This run uses the ASAP7 PDK with modified .lib files. The gates' delay, capacitance and power values were changed, so the results differ from those of the original ASAP7. The other PDK files (.lef, .gds, wire RC) are unchanged.

File: src/rtl/alu_issue_stage_pkg.sv
// Shared definitions for the ALU issue stage: opcode encoding and the
// command word layout {sel, a, b} used by the decode side, FIFO and ALU.
package alu_issue_stage_pkg;

  localparam int unsigned OP_W = 3;

  typedef enum logic [OP_W-1:0] {
    OP_ADD = 3'd0,
    OP_SUB = 3'd1,
    OP_NOT = 3'd2,
    OP_AND = 3'd3,
    OP_OR  = 3'd4,
    OP_XOR = 3'd5,
    OP_CMP = 3'd6,
    OP_EQU = 3'd7
  } alu_op_e;

  // Width of one packed command {sel, a, b} for an n-bit datapath.
  function automatic int unsigned cmd_width(input int unsigned n);
    return OP_W + 2 * n;
  endfunction

endpackage

File: src/rtl/alu_issue_stage_cmd_fifo.sv
// alu_cmd_fifo: synchronous FIFO holding packed ALU commands.
// Push is refused while full and pop while empty; count reports occupancy.
module alu_cmd_fifo #(
  parameter int unsigned W     = 11,
  parameter int unsigned DEPTH = 4
) (
  input  logic                       clk,
  input  logic                       rst,
  input  logic                       push,
  input  logic [W-1:0]               wr_data,
  input  logic                       pop,
  output logic [W-1:0]               rd_data,
  output logic [$clog2(DEPTH):0]     count
);

  localparam int unsigned PW = $clog2(DEPTH);
  localparam int unsigned CW = PW + 1;

  logic [W-1:0]  mem [DEPTH];
  logic [PW-1:0] wr_ptr;
  logic [PW-1:0] rd_ptr;
  logic          do_push;
  logic          do_pop;

  assign do_push = push && (count != CW'(DEPTH));
  assign do_pop  = pop  && (count != '0);
  assign rd_data = mem[rd_ptr];

  // Storage array: written on accepted push, no reset needed
  always_ff @(posedge clk) begin
    if (do_push) begin
      mem[wr_ptr] <= wr_data;
    end
  end

  // Pointer and occupancy bookkeeping; pointers wrap naturally (DEPTH is 2^k)
  always_ff @(posedge clk) begin
    if (rst) begin
      wr_ptr <= '0;
      rd_ptr <= '0;
      count  <= '0;
    end else begin
      if (do_push) wr_ptr <= wr_ptr + PW'(1);
      if (do_pop)  rd_ptr <= rd_ptr + PW'(1);
      case ({do_push, do_pop})
        2'b10:   count <= count + CW'(1);
        2'b01:   count <= count - CW'(1);
        default: count <= count;
      endcase
    end
  end

endmodule

File: src/rtl/alu_issue_stage.sv
// alu_issue_stage: buffers decoded ALU commands, drives the external ALU
// from the FIFO head and registers the result into a valid/ready slot.
// Optional feature macro: STICKY_FLAGS_EN (sticky carry/overflow with clear).
module alu_issue_stage
  import alu_issue_stage_pkg::*;
#(
  parameter int unsigned N     = 4,
  parameter int unsigned DEPTH = 4
) (
  input  logic                       clk,
  input  logic                       rst,
  input  logic                       in_valid,
  output logic                       in_ready,
  input  logic [OP_W-1:0]            in_sel,
  input  logic [N-1:0]               in_a,
  input  logic [N-1:0]               in_b,
  output logic [OP_W-1:0]            alu_sel,
  output logic [N-1:0]               alu_a,
  output logic [N-1:0]               alu_b,
  input  logic [N-1:0]               alu_s,
  input  logic                       alu_carry,
  input  logic                       alu_zero,
  input  logic                       alu_overflow,
  output logic                       out_valid,
  input  logic                       out_ready,
  output logic [OP_W-1:0]            out_sel,
  output logic [N-1:0]               out_s,
  output logic                       out_carry,
  output logic                       out_zero,
  output logic                       out_overflow,
  output logic [$clog2(DEPTH):0]     level
`ifdef STICKY_FLAGS_EN
  ,
  input  logic                       flag_clr,
  output logic                       sticky_carry,
  output logic                       sticky_overflow
`endif
);

  localparam int unsigned CMD_W = cmd_width(N);
  localparam int unsigned LW    = $clog2(DEPTH) + 1;

  logic [CMD_W-1:0] wr_cmd;
  logic [CMD_W-1:0] head;
  logic [LW-1:0]    count;
  logic             push;
  logic             nonempty;
  logic             capture;
  alu_op_e          head_sel;

  assign wr_cmd   = {in_sel, in_a, in_b};
  assign in_ready = (count != LW'(DEPTH));
  assign push     = in_valid && in_ready;
  assign nonempty = (count != '0);
  assign capture  = nonempty && (!out_valid || out_ready);
  assign level    = count;
  assign head_sel = alu_op_e'(head[CMD_W-1 -: OP_W]);

  alu_cmd_fifo #(
    .W     (CMD_W),
    .DEPTH (DEPTH)
  ) u_fifo (
    .clk     (clk),
    .rst     (rst),
    .push    (push),
    .wr_data (wr_cmd),
    .pop     (capture),
    .rd_data (head),
    .count   (count)
  );

  // Present the FIFO head to the ALU, forcing zeros while the FIFO is empty
  always_comb begin
    alu_sel = '0;
    alu_a   = '0;
    alu_b   = '0;
    if (nonempty) begin
      alu_sel = head_sel;
      alu_a   = head[2*N-1 -: N];
      alu_b   = head[N-1:0];
    end
  end

  // Output slot: capture the ALU result for the head command, or release on accept
  always_ff @(posedge clk) begin
    if (rst) begin
      out_valid    <= 1'b0;
      out_sel      <= '0;
      out_s        <= '0;
      out_carry    <= 1'b0;
      out_zero     <= 1'b0;
      out_overflow <= 1'b0;
    end else if (capture) begin
      out_valid    <= 1'b1;
      out_sel      <= head_sel;
      out_s        <= alu_s;
      out_carry    <= alu_carry;
      out_zero     <= alu_zero;
      out_overflow <= alu_overflow;
    end else if (out_ready) begin
      out_valid    <= 1'b0;
    end
  end

`ifdef STICKY_FLAGS_EN
  // Sticky flags: a clear coincident with a capture still keeps the new flag
  always_ff @(posedge clk) begin
    if (rst) begin
      sticky_carry    <= 1'b0;
      sticky_overflow <= 1'b0;
    end else begin
      sticky_carry    <= (flag_clr ? 1'b0 : sticky_carry)    | (capture & alu_carry);
      sticky_overflow <= (flag_clr ? 1'b0 : sticky_overflow) | (capture & alu_overflow);
    end
  end
`endif

endmodule

File: config.mk
export PLATFORM = asap7
export DESIGN_NAME = alu_issue_stage
export DESIGN_NICKNAME = d
export VERILOG_FILES = /design/src/rtl/alu_issue_stage_pkg.sv /design/src/rtl/alu_issue_stage_cmd_fifo.sv /design/src/rtl/alu_issue_stage.sv
export SDC_FILE = /design/constraint.sdc
export NUM_CORES = 1
export LEC_CHECK = 0
export ABC_AREA = 1
export BUFFER_PORTS_ARGS = -buffer_cell BUFx2_ASAP7_75t_R
export CAP_MARGIN = 5
export CORE_ASPECT_RATIO = 0.75
export CORE_UTILIZATION = 33
export CORNER = TC
export CTS_CLUSTER_SIZE = 28
export DETAILED_ROUTE_END_ITERATION = 7
export GPL_ROUTABILITY_DRIVEN = 0
export GPL_TIMING_DRIVEN = 0
export SLEW_MARGIN = 15
export SYNTH_ARGS = -nofsm -noshare
export SYNTH_HDL_FRONTEND = slang
export SYNTH_HIERARCHICAL = 1
export SYNTH_MINIMUM_KEEP_SIZE = 0
export SYNTH_SLANG_ARGS = --single-unit
export TC_NLDM_LIB_FILES = /design/modified/asap7sc7p5t_AO_RVT_TT_nldm_211120.lib /design/modified/asap7sc7p5t_INVBUF_RVT_TT_nldm_220122.lib /design/modified/asap7sc7p5t_OA_RVT_TT_nldm_211120.lib /design/modified/asap7sc7p5t_SIMPLE_RVT_TT_nldm_211120.lib /design/modified/asap7sc7p5t_SEQ_RVT_TT_nldm_220123.lib
File: constraint.sdc
# times in ps, capacitances in fF
create_clock -name clk -period 895 [get_ports clk]
set_input_delay 0 -clock clk [delete_from_list [all_inputs] [get_ports clk]]
set_output_delay 0 -clock clk [all_outputs]
set_load 10 [all_outputs]
File: asap7_excerpts/config.mk
# Some lines of asap7/config.mk
# A value set with ?= is a default, which the design's own settings replace.
export DONT_USE_CELLS          = *x1p*_ASAP7* *xp*_ASAP7*
export DONT_USE_CELLS          += SDF* ICG*
export PLACE_DENSITY ?= 0.60
export MIN_ROUTING_LAYER       ?= M2
export MIN_CLK_ROUTING_LAYER   ?= M4
export MAX_ROUTING_LAYER       ?= M7
File: asap7_excerpts/tech.lef
# Some lines of asap7/lef/asap7_tech_1x_201209.lef
LAYER M2
  TYPE ROUTING ;
  DIRECTION HORIZONTAL ;
  WIDTH 0.018 ;
  PITCH 0.045 0.036 ;
END M2
LAYER M3
  TYPE ROUTING ;
  DIRECTION VERTICAL ;
  PITCH 0.036 ;
  WIDTH 0.018 ;
END M3
LAYER M4
  TYPE ROUTING ;
  DIRECTION HORIZONTAL ;
  PITCH 0.048 ;
  WIDTH 0.024 ;
END M4
LAYER M5
  TYPE ROUTING ;
  DIRECTION VERTICAL ;
  PITCH 0.048 ;
  WIDTH 0.024 ;
END M5
LAYER M6
  TYPE ROUTING ;
  DIRECTION HORIZONTAL ;
  PITCH 0.064 ;
  WIDTH 0.032 ;
END M6
LAYER M7
  TYPE ROUTING ;
  DIRECTION VERTICAL ;
  PITCH 0.064 ;
  WIDTH 0.032 ;
  TYPE ROUTING ;
  DIRECTION VERTICAL ;
END M7
# Some lines of asap7/lef/asap7sc7p5t_28_R_1x_220121a.lef
SITE asap7sc7p5t
  CLASS CORE ;
  SIZE 0.054 BY 0.270 ;
END asap7sc7p5t
File: asap7_excerpts/setRC.tcl
# Some lines of asap7/setRC.tcl
# kohm/um and fF/um, for estimates until the routed wires are extracted.
set_layer_rc -layer M2 -resistance 4.62311E-02 -capacitance 1.84542E-01
set_layer_rc -layer M3 -resistance 3.63251E-02 -capacitance 1.53955E-01
set_layer_rc -layer M4 -resistance 2.03083E-02 -capacitance 1.89434E-01
set_layer_rc -layer M5 -resistance 1.93005E-02 -capacitance 1.71593E-01
set_layer_rc -layer M6 -resistance 1.18619E-02 -capacitance 1.76146E-01
set_layer_rc -layer M7 -resistance 1.25311E-02 -capacitance 1.47030E-01
set_wire_rc -signal -resistance 3.23151E-02 -capacitance 1.73323E-01
set_wire_rc -clock -resistance 5.13971E-02 -capacitance 1.44549E-01
File: asap7_excerpts/modified/cells.lib
/* modified .lib: these are not the original PDK's values */
/* An excerpt, not the whole library; the values are the modified ones that the flow read. Cells:
   for some kinds of gate, the type with the most instances after synthesis of the first run. Some
   cells of the worst setup path after synthesis of the first run are included. Delay tables are
   given for some arcs of that path, cut to the rows and columns near its slews and loads. The other
   tables are samples, cut to their first index points. All files have the units and conditions of
   the first. Everything else is left out. */
/* /design/modified/asap7sc7p5t_AO_RVT_TT_nldm_211120.lib (modified) */
library (asap7sc7p5t_AO_RVT_TT_nldm_211120) {
  delay_model : table_lookup;
  capacitive_load_unit (1,ff);
  leakage_power_unit : "1pW";
  time_unit : "1ps";
  voltage_unit : "1V";
  nom_voltage : 0.7;
  lu_table_template (delay_template_7x7_x1) {
    variable_1 : input_net_transition;
    variable_2 : total_output_net_capacitance;
  }
  cell (AO21x2_ASAP7_75t_R) {
    area : 0.10206;
    leakage_power () {
      value : 124.584;
    }
    pin (Y) {
      direction : output;
      function : "(A1 * A2) + (B)";
      max_capacitance : 92.16;
      timing () {
        related_pin : "A1";
        timing_sense : positive_unate;
        timing_type : combinational;
        cell_rise (delay_template_7x7_x1) {
          index_1 ("5, 10, 20");
          index_2 ("1.44, 2.88");
          values ( \
            "21.7041, 25.6201", \
            "22.9302, 26.8393", \
            "25.314, 29.2035" \
          );
        }
      }
    }
    pin (A1) {
      direction : input;
      capacitance : 0.684297;
    }
    pin (A2) {
      direction : input;
      capacitance : 0.703314;
    }
    pin (B) {
      direction : input;
      capacitance : 0.704109;
    }
  }
}
/* /design/modified/asap7sc7p5t_INVBUF_RVT_TT_nldm_220122.lib (modified) */
library (asap7sc7p5t_INVBUF_RVT_TT_nldm_211120) {
  lu_table_template (delay_template_7x7_x1) {
    variable_1 : input_net_transition;
    variable_2 : total_output_net_capacitance;
  }
  cell (BUFx2_ASAP7_75t_R) {
    area : 0.0729;
    leakage_power () {
      value : 83.2199;
    }
    pin (Y) {
      direction : output;
      function : "A";
      max_capacitance : 92.16;
    }
    pin (A) {
      direction : input;
      capacitance : 0.646478;
    }
  }
  cell (BUFx3_ASAP7_75t_R) {
    area : 0.08748;
    pin (Y) {
      direction : output;
      function : "A";
      max_capacitance : 92.16;
      timing () {
        related_pin : "A";
        timing_sense : positive_unate;
        timing_type : combinational;
        cell_rise (delay_template_7x7_x1) {
          index_1 ("10, 20");
          index_2 ("5.76, 11.52");
          values ( \
            "28.4662, 37.9279", \
            "32.3532, 41.7134" \
          );
        }
      }
    }
    pin (A) {
      direction : input;
      capacitance : 0.761804;
    }
  }
  cell (INVx1_ASAP7_75t_R) {
    area : 0.04374;
    leakage_power () {
      value : 44.5082;
    }
    pin (Y) {
      direction : output;
      function : "!A";
      max_capacitance : 46.08;
      timing () {
        related_pin : "A";
        timing_sense : negative_unate;
        timing_type : combinational;
        cell_rise (delay_template_7x7_x1) {
          index_1 ("40, 80");
          index_2 ("11.52, 23.04, 46.08");
          values ( \
            "80.6418, 139.059, 256.44", \
            "100.56, 158.709, 275.436" \
          );
        }
        cell_fall (delay_template_7x7_x1) {
          index_1 ("10, 20, 40");
          index_2 ("0.72, 1.44");
          values ( \
            "9.9498, 13.1059", \
            "13.0369, 17.2528", \
            "17.117, 22.9912" \
          );
        }
      }
    }
    pin (A) {
      direction : input;
      capacitance : 0.799707;
    }
  }
}
/* /design/modified/asap7sc7p5t_OA_RVT_TT_nldm_211120.lib (modified) */
library (asap7sc7p5t_OA_RVT_TT_nldm_211120) {
  lu_table_template (delay_template_7x7_x1) {
    variable_1 : input_net_transition;
    variable_2 : total_output_net_capacitance;
  }
  cell (OA21x2_ASAP7_75t_R) {
    area : 0.10206;
    leakage_power () {
      value : 104.915;
    }
    pin (Y) {
      direction : output;
      function : "(A1 * B) + (A2 * B)";
      max_capacitance : 92.16;
      timing () {
        related_pin : "A1";
        timing_sense : positive_unate;
        timing_type : combinational;
        cell_rise (delay_template_7x7_x1) {
          index_1 ("5, 10");
          index_2 ("1.44, 2.88, 5.76");
          values ( \
            "29.6592, 34.8449, 43.8455", \
            "31.7978, 36.9799, 45.9694" \
          );
        }
      }
    }
    pin (A1) {
      direction : input;
      capacitance : 0.510309;
    }
    pin (A2) {
      direction : input;
      capacitance : 0.5381;
    }
    pin (B) {
      direction : input;
      capacitance : 0.526842;
    }
  }
}
/* /design/modified/asap7sc7p5t_SIMPLE_RVT_TT_nldm_211120.lib (modified) */
library (asap7sc7p5t_SIMPLE_RVT_TT_nldm_211120) {
  lu_table_template (delay_template_7x7_x1) {
    variable_1 : input_net_transition;
    variable_2 : total_output_net_capacitance;
  }
  power_lut_template (power_template_7x7_x1) {
    variable_1 : input_transition_time;
    variable_2 : total_output_net_capacitance;
  }
  cell (AND2x2_ASAP7_75t_R) {
    area : 0.08748;
    leakage_power () {
      value : 79.3866;
    }
    pin (Y) {
      direction : output;
      function : "(A * B)";
      max_capacitance : 92.16;
      timing () {
        related_pin : "B";
        timing_sense : positive_unate;
        timing_type : combinational;
        cell_rise (delay_template_7x7_x1) {
          index_1 ("20, 40, 80, 160");
          index_2 ("1.44, 2.88");
          values ( \
            "31.0762, 35.6929", \
            "37.6494, 42.379", \
            "46.3436, 51.1246", \
            "57.7736, 62.8176" \
          );
        }
      }
    }
    pin (A) {
      direction : input;
      capacitance : 0.560658;
    }
    pin (B) {
      direction : input;
      capacitance : 0.610534;
    }
  }
  cell (NAND2x1_ASAP7_75t_R) {
    area : 0.08748;
    leakage_power () {
      value : 91.2355;
    }
    pin (Y) {
      direction : output;
      function : "(!A) + (!B)";
      max_capacitance : 46.08;
      timing () {
        related_pin : "B";
        timing_sense : negative_unate;
        timing_type : combinational;
        cell_rise (delay_template_7x7_x1) {
          index_1 ("5, 10, 20, 40, 80, 160");
          index_2 ("0.72, 1.44, 2.88, 5.76, 11.52");
          values ( \
            "9.17671, 12.516, 18.9051, 31.4193, 56.2417", \
            "11.0766, 14.3538, 20.7561, 33.3455, 58.197", \
            "14.5062, 18.2901, 24.6901, 37.2239, 62.2246", \
            "19.3757, 24.5384, 32.576, 45.5797, 70.416", \
            "26.3264, 33.4592, 44.3477, 60.9119, 86.5339", \
            "36.5109, 46.0976, 61.0644, 84.0601, 117.991" \
          );
        }
      }
      internal_power () {
        related_pin : "B";
        rise_power (power_template_7x7_x1) {
          index_1 ("5, 10");
          index_2 ("0.72, 1.44, 2.88");
          values ( \
            "0.16675, 0.173383, 0.178755", \
            "0.16019, 0.165387, 0.171398" \
          );
        }
      }
    }
    pin (A) {
      direction : input;
      capacitance : 0.910968;
    }
    pin (B) {
      direction : input;
      capacitance : 0.911105;
    }
  }
  cell (NOR2x1_ASAP7_75t_R) {
    area : 0.08748;
    leakage_power () {
      value : 81.2422;
    }
    pin (Y) {
      direction : output;
      function : "(!A * !B)";
      max_capacitance : 46.08;
      timing () {
        related_pin : "A";
        timing_sense : negative_unate;
        timing_type : combinational;
        cell_rise (delay_template_7x7_x1) {
          index_1 ("10, 20");
          index_2 ("2.88, 5.76, 11.52");
          values ( \
            "16.6705, 26.2314, 45.2802", \
            "19.0499, 28.6348, 47.721" \
          );
        }
      }
      internal_power () {
        related_pin : "B";
        rise_power (power_template_7x7_x1) {
          index_1 ("5, 10");
          index_2 ("0.72, 1.44, 2.88");
          values ( \
            "0.205273, 0.209296, 0.212187", \
            "0.198765, 0.204955, 0.206672" \
          );
        }
      }
    }
    pin (A) {
      direction : input;
      capacitance : 1.04141;
    }
    pin (B) {
      direction : input;
      capacitance : 1.05787;
    }
  }
  cell (OR2x2_ASAP7_75t_R) {
    area : 0.08748;
    leakage_power () {
      value : 133.666;
    }
    pin (Y) {
      direction : output;
      function : "(A) + (B)";
      max_capacitance : 92.16;
      timing () {
        related_pin : "A";
        timing_sense : positive_unate;
        timing_type : combinational;
        cell_rise (delay_template_7x7_x1) {
          index_1 ("5, 10, 20");
          index_2 ("1.44, 2.88, 5.76");
          values ( \
            "28.409, 33.5891, 42.8558", \
            "31.1177, 36.3224, 45.5933", \
            "36.2882, 41.4256, 50.6928" \
          );
        }
      }
    }
    pin (A) {
      direction : input;
      capacitance : 0.50165;
    }
    pin (B) {
      direction : input;
      capacitance : 0.515556;
    }
  }
  cell (XOR2x2_ASAP7_75t_R) {
    area : 0.16038;
    leakage_power () {
      value : 260.832;
    }
    pin (Y) {
      direction : output;
      function : "(A * !B) + (!A * B)";
      max_capacitance : 92.16;
      timing () {
        related_pin : "A";
        timing_sense : positive_unate;
        timing_type : combinational;
        when : "!B";
        cell_rise (delay_template_7x7_x1) {
          index_1 ("5, 10, 20");
          index_2 ("1.44, 2.88");
          values ( \
            "17.9179, 20.9567", \
            "18.8562, 21.893", \
            "20.5961, 23.6186" \
          );
        }
      }
    }
    pin (A) {
      direction : input;
      capacitance : 0.893212;
    }
    pin (B) {
      direction : input;
      capacitance : 0.94287;
    }
  }
}
/* /design/modified/asap7sc7p5t_SEQ_RVT_TT_nldm_220123.lib (modified) */
library (asap7sc7p5t_SEQ_RVT_TT_nldm_220123) {
  lu_table_template (delay_template_7x7) {
    variable_1 : input_net_transition;
    variable_2 : total_output_net_capacitance;
  }
  power_lut_template (passive_power_template_7x1) {
    variable_1 : input_transition_time;
  }
  cell (DFFHQNx1_ASAP7_75t_R) {
    area : 0.2916;
    leakage_power () {
      value : 130.95;
    }
    pin (QN) {
      direction : output;
      function : "IQN";
      max_capacitance : 46.08;
      timing () {
        related_pin : "CLK";
        timing_sense : non_unate;
        timing_type : rising_edge;
        cell_fall (delay_template_7x7) {
          index_1 ("5, 10, 20");
          index_2 ("2.88, 5.76, 11.52, 23.04");
          values ( \
            "50.6926, 61.3792, 79.1224, 111.933", \
            "52.1875, 62.8744, 80.6132, 113.439", \
            "55.0007, 65.6903, 83.4353, 116.256" \
          );
        }
      }
    }
    pin (CLK) {
      direction : input;
      capacitance : 0.526957;
      internal_power () {
        when : "(!D * !QN)";
        fall_power (passive_power_template_7x1) {
          index_1 ("5, 10");
          values ( \
            "0.487761, 0.484844" \
          );
        }
      }
    }
    pin (D) {
      direction : input;
      capacitance : 0.620292;
    }
    ff (IQN,IQNN) {
      clocked_on : "CLK";
      next_state : "!D";
    }
  }
}
The following results are with the modified .lib, not the original.
Cells and area after synthesis of the first run, for the excerpt's cell types
{ "synth_cell_usage": {"columns": ["cell_type", "n", "area_um2"], "rows": [
  ["NOR2x1", 65, 5.686],
  ["DFFHQNx1", 64, 18.662],
  ["INVx1", 44, 1.925],
  ["NAND2x1", 38, 3.324],
  ["AO21x2", 30, 3.062],
  ["OA21x2", 24, 2.449],
  ["BUFx2", 11, 0.802],
  ["XOR2x2", 3, 0.481],
  ["AND2x2", 2, 0.175],
  ["BUFx3", 2, 0.175],
  ["OR2x2", 1, 0.087],
  ["types not in the excerpt (12)", 95, 13.603],
  ["all cells", 379, 50.432]
]} }

Cell delays on the worst setup path before layout of the first run
OpenSTA, ideal clock, no wires.
{ "synth_launch": {"path_kind": "register to register", "launch_clock_arrival_ps": 0.0} }
{ "synth_path_arcs": {"columns": ["cell_type", "pins", "edges", "input_transition_ps", "load_cap_fF", "cell_delay_ps"], "rows": [
  ["DFFHQNx1", "CLK->QN", "rise->fall", 0.0, 6.48, 62.1],
  ["INVx1", "A->Y", "fall->rise", 49.5, 13.60, 95.9],
  ["NOR2x1", "A->Y", "rise->fall", 158.7, 2.45, 40.5],
  ["NAND2x1", "B->Y", "fall->rise", 43.7, 10.61, 68.0],
  ["AND2x2", "B->Y", "rise->rise", 134.8, 1.95, 55.9],
  ["INVx1", "A->Y", "rise->fall", 22.6, 1.04, 15.5],
  ["NOR2x1", "A->Y", "fall->rise", 16.5, 6.72, 31.0],
  ["AND2x2", "B->Y", "rise->rise", 52.5, 1.67, 41.1],
  ["BUFx3", "A->Y", "rise->rise", 18.1, 9.10, 37.0],
  ["NAND2x1", "B->Y", "rise->fall", 36.8, 0.91, 14.7],
  ["NAND2x1", "B->Y", "fall->rise", 17.0, 0.62, 13.0]
]} }
{ "synth_path_end": {"t_arrival_ps": 474.8, "t_required_ps": 877.2, "setup_slack_ps": 402.3} }

The following results are with the modified .lib, not the original.
==> results.json, run 1 <==
{
  "synthesis.nets": 401,
  "cts_tree": "built",
  "rows": 39,
  "fin_crit_ps": 418,
  "postCtsSetupBuffers": 0,
  "finalHoldViolCount": 0,
  "avgViaCountPerCell": 5.80,
  "grt_use_total_pct": 6.17,
  "holdCritStartpoint": "out_ready",
  "final_util_pct": 42.4,
  "timing.final.crit_share_pct": 46.7,
  "synth_comb_area_leader": "simple AND/OR/NAND/NOR gates",
  "die_h_um": 12.7,
  "required_ps": 962,
  "tightest_slew_ps": 144,
  "nFillCells": 738,
  "numPortBuffers": 47,
  "yosys.area.top_type": "DFFHQNx1",
  "worstSetupPathType": "flip-flop to flip-flop",
  "powerDensity_mw_per_mm2": 8120,
  "synth.top_cell.area_share_pct": 37.0,
  "setup_viol": 0,
  "core_um2": 150,
  "place_area_um2": 56.1,
  "synth-seq-cells": 64,
  "ys.flop_type": "DFFHQNx1",
  "clock_sinks": 64,
  "synthTopCellsByArea": "DFFHQNx1 (37%), NOR2x1 (11%), NAND2x1 (6.6%)",
  "final_nets": 532,
  "tritoncts.num_buffers": 9,
  "maxCapViolCount": 0,
  "grt_pass1_vias": 3382,
  "synth-xor-area-share_pct": 0.954,
  "clk-insertion-delay-late_ps": 80,
  "drt_iter0_drc": 92,
  "fp.dieW_um": 16.3,
  "synthCells": 379,
  "max_clock_freq_mhz": 2390,
  "startpoint": "u_fifo/count[1]$_SDFFE_PP0P_",
  "synth_area_um2": 50.4,
  "wirelength_um": 997,
  "final_cell_mix": "BUFx2 (132), NOR2x1 (65), DFFHQNx1 (64), INVx1 (44), NAND2x1 (38)",
  "cts.clk_slew.worst_paths_ps": 29,
  "synth_cell_type_count": 23,
  "h-tree-depth": 3,
  "vias": 3438,
  "drcViolationCount": 0,
  "synth-seq-area-share_pct": 37.0,
  "status": "finished, final reports clean",
  "ctsRootBufferMaster": "BUFx4",
  "synth_adder_area_share_pct": 0,
  "cp_max_fo": 10,
  "start_util_pct": 33.7,
  "antenna-diode-count": 0,
  "crit_arrival_ps": 485,
  "fin_skew_ps": 5.25,
  "async_reset_ff_share_pct": 0,
  "grt_pass1_wl_um": 1610,
  "post-dp-hpwl_um": 679,
  "fin_setup_tns_ps": 0,
  "cts_max_path_buffers": 2,
  "synthSimpleGateAreaFrac_pct": 33.3,
  "crit_path_end_kind": "flip-flop",
  "firstDrtPassIters": 4,
  "ant_nets": 0,
  "ys_warn_count": 33,
  "dieArea_um2": 207,
  "slew-limit-headroom_pct": 55.1,
  "postSynthAreaPerCell_um2": 0.133,
  "ioPinCount": 48,
  "r2r_start": "u_fifo/count[1]$_SDFFE_PP0P_",
  "maxSlewViolCount": 0,
  "ir_drop_v": 0.00238,
  "synth-compound-area-share_pct": 19.7,
  "grt_overflow_total": 0,
  "finalInstanceArea_um2": 63.5,
  "worst_hold_path_type": "input pin to flip-flop",
  "p_leak_nw": 36.6,
  "grt_setup_unrepaired": "false",
  "grt_max_degree": 12,
  "cp-start-kind": "flip-flop",
  "avgRoutedWirePerCell_um": 1.68,
  "area_growth_pct": 25.8,
  "holdWs_ps": 8.79,
  "layout-drive-gt1-share_pct": 47.4,
  "layout_commonest_cell": "BUFx2"
}
[path summary, 6_finish.rpt]
kind	end	slack, ps	depth (start not counted)
worst max-delay path	u_fifo/mem[3][5]$_DFFE_PP_	477	11
worst min-delay path	out_valid$_SDFFE_PP0P_	9	6
worst max register to register	u_fifo/mem[3][5]$_DFFE_PP_	477	11
worst min register to register	u_fifo/wr_ptr[0]$_SDFFE_PP0P_	61	1
[critical path, stage by stage (launching register included)]
cell and delay (ps):
DFFHQNx1 69, INVx1 55, NOR2x1 27, NAND2x1 22, AND2x2 40, INVx1 15
NOR2x1 36, AND2x2 45, BUFx3 42, NAND2x1 15, BUFx2 26, NAND2x1 11
[synth_stat cells, types with 2 or more instances]
cell type,count
NOR2x1,65
DFFHQNx1,64
INVx1,44
NAND2x1,38
AO21x2,30
AO21x1,29
OA21x2,24
NOR3x1,15
NOR2x2,13
AO22x1,11
BUFx2,11
NOR3x2,10
BUFx6f,9
AOI21x1,3
XOR2x2,3
AND2x2,2
BUFx3,2
[kinds of logic after synthesis]
| kind of cell | count (synthesis) |
|---|---|
| AOI/OAI and AO/OA | 98 |
| xor gates and xnor gates | 3 |
| buffers and inverters | 68 |
| DFF | 64 |
| and+or+nand+nor | 146 |
[final cells by class]
type,instances,area [µm²],share of cell area [%]
clock inverter,3,0.204,0.322
timing repair buffer,120,8.75,13.8
inverter,45,1.98,3.12
sequential,64,18.7,29.4
multi-input combinational,247,27.2,42.9
buffer,23,2.55,4.02
clock buffer,13,1.81,2.85
tap,78,2.27,3.58
[where the power goes]
part           switching (mW)  internal, mW  total, mW  leakage, nW
logic                   0.170         0.114      0.284         26.6
clock network          0.0358        0.0483     0.0840         1.64
registers              0.0249         0.123      0.148         8.33
total                   0.230         0.285      0.516         36.6
[per-layer routing]
metal	wire length [µm]	share of wire [%]	up-vias	GRT usage, %
M7	0	0	-	0
M6	0	0	0	0
M5	24	2.4	0	1.51
M4	84	8.4	38	2.43
M3	453	45	168	11.6
M2	435	44	1772	14.7
M1	-	-	1460	-
[sequential cells by signal, summed over array words and instances, names as in the netlist, named ones only]
name and cells:
out_s 4, u_fifo/wr_ptr 2, out_sel 3, u_fifo/count 3, out_carry 1, out_overflow 1
u_fifo/mem 44, out_valid 1, u_fifo/rd_ptr 2, out_zero 1
[per-stage QoR]
stage               power, mW  worst slack (ps)  instances
floorplan               0.385               402        379
global placement        0.422               504        504
detailed placement      0.424               500        504
CTS                     0.518               478        593
global route            0.534               458        593
finish                  0.516               477        593
[repair_timing]
action	4_1_cts	5_1_grt
hold buffers	73	0
resized for setup	0	0
endpoints found under the hold margin	62	0
Note: power is estimated with default switching activity, not from simulation.
==> run 2: changes to the inputs <==
==> constraint.sdc (replaced) <==
# times in ps, capacitances in fF
create_clock -name clk -period 360 [get_ports clk]
set_input_delay 0 -clock clk [delete_from_list [all_inputs] [get_ports clk]]
set_output_delay 0 -clock clk [all_outputs]
set_load 10 [all_outputs]
The following results are with the modified .lib, not the original.
==> run 2 against run 1 <==
  * Cell count up 1.2%
  * Clock power up 110%
  * Critical path depth unchanged
  * Cell area up 1.6%
  * Critical path type unchanged
==> results.json, run 2 (synthesis gave the netlist of run 1 again) <==
{
  "finalHoldViolCount": 0,
  "die_h_um": 12.7,
  "antenna-diode-count": 0,
  "dr.max_layer_used": "M5",
  "status": "finished, final reports clean",
  "placed_cells": 504,
  "largest_reg_flops": 44,
  "cp.buffers_inverters": 4,
  "max_clock_freq_mhz": 2880,
  "slowest_delay_ps": 75,
  "layout-drive-gt1-share_pct": 50.0,
  "p_leak_nw": 38.2,
  "area_growth_pct": 27.9,
  "maxSlewViolCount": 0,
  "h-tree-depth": 3,
  "required_ps": 428,
  "cts_tree": "built",
  "critPathTopFamily": "simple AND/OR/NAND/NOR gates",
  "fin_crit_ps": 347,
  "grt_overflow_total": 0,
  "firstDrtPassIters": 3,
  "crit_chain": "INVx5, NOR2x2, NAND2x2, AND2x4, INVx1, NOR2x2, AND2x2, BUFx4f, NAND2x1, BUFx2, NAND2x1",
  "crit_path_end_kind": "flip-flop",
  "tightest_slew_ps": 136,
  "clk-insertion-delay-late_ps": 81,
  "crit_slowest_cell": "DFFHQNx2",
  "ctsRootBufferMaster": "BUFx4",
  "powerDensity_mw_per_mm2": 20000,
  "cp-start-kind": "flip-flop",
  "wl_m2_um": 461,
  "grt_setup_unrepaired": "false",
  "layout_commonest_cell": "BUFx2",
  "avgViaCountPerCell": 5.87,
  "final_cells": 600,
  "fp.dieW_um": 16.3,
  "dieArea_um2": 207,
  "post-dp-hpwl_um": 686,
  "crit_arrival_ps": 415,
  "cts_max_path_buffers": 2,
  "maxCapViolCount": 0,
  "fin_setup_tns_ps": 0,
  "cp_max_fo": 10,
  "numPortBuffers": 47,
  "worstSetupPathType": "flip-flop to flip-flop",
  "timing.final.crit_share_pct": 96.4,
  "grt_max_degree": 13,
  "wl_m4_um": 81,
  "fin_skew_ps": 5.19,
  "final_util_pct": 43.1,
  "wl_m3_um": 464,
  "ir_drop_v": 0.00692,
  "cts.clk_slew.worst_paths_ps": 29,
  "avgRoutedWirePerCell_um": 1.72,
  "drt_iter0_drc": 46,
  "slew-limit-headroom_pct": 57.6,
  "final_cell_mix": "BUFx2 (127), NOR2x1 (63), DFFHQNx1 (60), INVx1 (41), NAND2x1 (37)",
  "drcViolationCount": 0,
  "wirelength_um": 1030,
  "tritoncts.num_buffers": 9,
  "top_regs": "u_fifo/mem: 44 flops, out_s: 4 flops",
  "grt_pass1_wl_um": 1660,
  "final_nets": 539,
  "worst_hold_path_type": "input pin to flip-flop",
  "grt_use_total_pct": 6.39,
  "top_register": "u_fifo/mem",
  "core_um2": 150,
  "rows": 39,
  "start_util_pct": 33.7,
  "ioPinCount": 48,
  "grt_pass1_vias": 3464,
  "ant_nets": 0,
  "vias": 3522,
  "setup_viol": 0,
  "clock_sinks": 64
}
-- run 2: per-layer routing --
| layer | up-vias | track usage (%) |
|---|---|---|
| M1 | 1473 | - |
| M4 | 35 | 2.70 |
| M5 | 0 | 1.45 |
| M2 | 1871 | 15.0 |
| M3 | 143 | 12.2 |
| M6 | 0 | 0 |
| M7 | - | 0 |
-- run 2: final timing paths --
| path | start | end | slack, ps | cells past startpoint |
|---|---|---|---|---|
| worst max-delay path | u_fifo/count[1]$_SDFFE_PP0P_ | u_fifo/mem[3][7]$_DFFE_PP_ | 13 | 11 |
| worst min-delay path | out_ready | out_valid$_SDFFE_PP0P_ | 9 | 6 |
| worst max register to register | u_fifo/count[1]$_SDFFE_PP0P_ | u_fifo/mem[3][7]$_DFFE_PP_ | 13 | 11 |
| worst min register to register | u_fifo/wr_ptr[0]$_SDFFE_PP0P_ | u_fifo/wr_ptr[0]$_SDFFE_PP0P_ | 60 | 1 |
-- run 2: tightest hold or removal path, cell delays in order --
cell	delay (ps)
BUFx2	16
BUFx2	20
NOR2x1	15
INVx1	18
AOI21x1	13
BUFx2	21
-- run 2: per-stage QoR --
step	total power, mW	setup slack [ps]	hold slack (ps)	area, µm²
floorplan	0.963	3.00	-3.40	50.9
global placement	1.06	31.4	23.5	56.6
detailed placement	1.06	29.5	24.0	56.6
CTS	1.28	0.494	6.17	64.2
global route	1.34	1.23	7.31	64.5
finish	1.29	13.0	9.01	64.5
-- run 2: area by class of cell --
cell class,count,area [µm²]
fillers,762,85.0
multi-input cells,247,27.5
flip-flops and latches,64,18.7
repair buffers,128,9.45
plain buffers,22,2.76
well taps,78,2.27
inverters,45,2.14
clock buffers,10,1.24
clock inverters,6,0.452
-- run 2: timing repair --
| item | 4_1_cts | 5_1_grt |
|---|---|---|
| hold endpoints to repair | 64 | 0 |
| pin swaps | 0 | 0 |
| setup buffers | 0 | 1 |
| hold buffers | 78 | 0 |
| setup endpoints to repair | 10 | 16 |
| cloned | 0 | 2 |
| resized for setup | 10 | 9 |
-- run 2: report_power, final --
| part | switching, mW | internal, mW | total (mW) |
|---|---|---|---|
| combinational | 0.428 | 0.308 | 0.736 |
| clock | 0.0940 | 0.0865 | 0.180 |
| sequential | 0.0677 | 0.307 | 0.374 |
==> run 3: changes to the inputs <==
==> constraint.sdc (replaced) <==
# times in ps, capacitances in fF
create_clock -name clk -period 330 [get_ports clk]
set_input_delay 0 -clock clk [delete_from_list [all_inputs] [get_ports clk]]
set_output_delay 0 -clock clk [all_outputs]
set_load 10 [all_outputs]
The following results are with the modified .lib, not the original.
==> run 3 against run 2 <==
  * Worst hold slack improved by 2.1 ps
  * Die area unchanged
  * Setup slack worse by 8.4 ps
  * Cell area is 1.9% higher
  * Core utilization is 0.82 points higher
  * First-iteration DRC count down 6.5%
  * Cell count is the same
  * Critical path depth fell by 5
  * Global-route usage barely moved
  * Critical endpoint is now alu_sel[2]
==> results.json, run 3 (synthesis gave the netlist of run 1 again) <==
{
  "status": "finished, final reports clean",
  "p_comb_share_pct": 59.8,
  "grt_pass1_wl_um": 1650,
  "firstDrtPassIters": 3,
  "layout-drive-gt1-share_pct": 50.8,
  "clk-insertion-delay-late_ps": 80,
  "required_ps": 330,
  "internal_power_uw": 823,
  "ir_drop_v": 0.00656,
  "switching_share_pct": 43.9,
  "final_cell_mix": "BUFx2 (109), NOR2x1 (63), DFFHQNx1 (60), INVx1 (40), NAND2x1 (37)",
  "p_seq_share_pct": 27.4,
  "maxCapViolCount": 0,
  "power_frac_clock_pct": 12.7,
  "grt_pass1_vias": 3396,
  "avgRoutedWirePerCell_um": 1.71,
  "timing.final.crit_share_pct": 98.6,
  "dieArea_um2": 207,
  "slowest_delay_ps": 61,
  "finalHoldViolCount": 0,
  "die_h_um": 12.7,
  "max_clock_freq_mhz": 3070,
  "post-dp-hpwl_um": 679,
  "avgViaCountPerCell": 5.85,
  "cp-start-kind": "flip-flop",
  "fin_setup_tns_ps": 0,
  "critPathMostFrequentCell": "BUFx6f",
  "setup_viol": 0,
  "powerDensity_mw_per_mm2": 22300,
  "crit_path_end_kind": "primary output",
  "fin_skew_ps": 4.82,
  "holdWs_ps": 11.2,
  "ant_nets": 0,
  "fin_crit_ps": 325,
  "p_leak_nw": 40.1,
  "antenna-diode-count": 0,
  "crit_arrival_ps": 325,
  "p_switching_uw": 644,
  "grt_use_total_pct": 6.38,
  "grt_max_degree": 12,
  "placed_cells": 504,
  "worstSetupPathType": "flip-flop to primary output",
  "layout_commonest_cell": "BUFx2",
  "nFillCells": 744,
  "drcViolationCount": 0,
  "maxSlewViolCount": 0,
  "worst_hold_path_type": "input pin to flip-flop",
  "grt_setup_unrepaired": "true",
  "cts_tree": "built",
  "h-tree-depth": 3,
  "ioPinCount": 48,
  "final_cells": 600,
  "largest_reg_flops": 44,
  "grt_overflow_total": 0,
  "wirelength_um": 1030,
  "vias": 3511,
  "drt_iter0_drc": 43,
  "slew-limit-headroom_pct": 66.3,
  "start_util_pct": 33.7,
  "tritoncts.num_buffers": 9,
  "crit_slowest_cell": "DFFHQNx2",
  "final_util_pct": 44.0,
  "tightest_slew_ps": 108,
  "fp.dieW_um": 16.3,
  "rows": 39,
  "core_um2": 150,
  "clock_sinks": 64,
  "area_growth_pct": 30.3,
  "ctsRootBufferMaster": "BUFx4",
  "top_register": "u_fifo/mem",
  "power_mw": 1.47,
  "final_nets": 539,
  "cp_max_fo": 5,
  "cts_max_path_buffers": 2,
  "cts.clk_slew.worst_paths_ps": 26,
  "top_regs": "u_fifo/mem: 44 flops, out_s: 4 flops",
  "crit_chain": "BUFx6f, BUFx6f, OA21x2, AO22x2, OA21x2, BUFx6f",
  "numPortBuffers": 47
}
run 3: cell types whose count changed in the layout (fill, tap and decap cells not counted), sizes merged:
cell	before	now
INV	51	48
BUF	160	163
run 3: worst paths after layout:
kind	start	end	slack [ps]	cells after the start
worst max-delay path	flip-flop	alu_sel[2]	5	6
worst min-delay path	in_valid	u_fifo/count[2]$_SDFFE_PP0P_	11	7
worst max register to register	u_fifo/count[1]$_SDFFE_PP0P_	u_fifo/mem[0][5]$_DFFE_PP_	17	9
worst min register to register	u_fifo/rd_ptr[0]$_SDFFE_PP0P_	flip-flop	59	2
run 3: metrics by stage:
| stage | area (µm²) | worst slack (ps) |
|---|---|---|
| 2_1_floorplan | 51.0 | -25.0 |
| 3_5_place_dp | 56.7 | 0.141 |
| 5_1_grt | 65.7 | -5.90 |
| 6_report | 65.7 | 4.68 |
| 4_1_cts | 64.6 | -3.18 |
| 3_3_place_gp | 56.7 | 1.62 |
run 3: area by class of cell:
cell class / count / area (µm²) / area share, %
well taps: 78 / 2.27 / 3.46
plain buffers: 22 / 2.87 / 4.37
inverters: 45 / 2.16 / 3.28
clock inverters: 3 / 0.190 / 0.288
repair buffers: 128 / 10.5 / 16.0
flip-flops and latches: 64 / 18.7 / 28.5
clock buffers: 13 / 1.41 / 2.15
multi-input cells: 247 / 27.6 / 41.9
run 3: repair_timing:
| action | in CTS | in global routing |
|---|---|---|
| gates resized for setup | 38 | 23 |
| setup buffers | 4 | 6 |
| gates cloned | 3 | 0 |
| pin swaps | 0 | 7 |
| hold buffers | 68 | 0 |
| setup endpoints to repair | 35 | 23 |
| endpoints found under the hold margin | 63 | 0 |
run 3: power groups by stage:
stage / Sequential, mW / Combinational [mW] / Clock, mW
2_1_floorplan: 0.409 / 0.642 / 0
4_1_cts: 0.407 / 0.832 / 0.190
5_1_grt: 0.408 / 0.913 / 0.197
6_report: 0.402 / 0.877 / 0.187
3_5_place_dp: 0.415 / 0.743 / 0
3_3_place_gp: 0.414 / 0.740 / 0
run 3: layer usage:
layer | track usage, % | routed length [µm]
M3 | 11.9 | 461
M2 | 15.2 | 450
M6 | 0 | 0
M4 | 2.53 | 84
M5 | 1.76 | 31
M7 | 0 | 0
run 3: critical path, delay by kind of cell (launching register included):
| kind | cells | cell delay, ps |
|---|---|---|
| DFF | 1 | 61 |
| AOI/OAI and AO/OA | 3 | 94 |
| buffers and inverters | 3 | 88 |
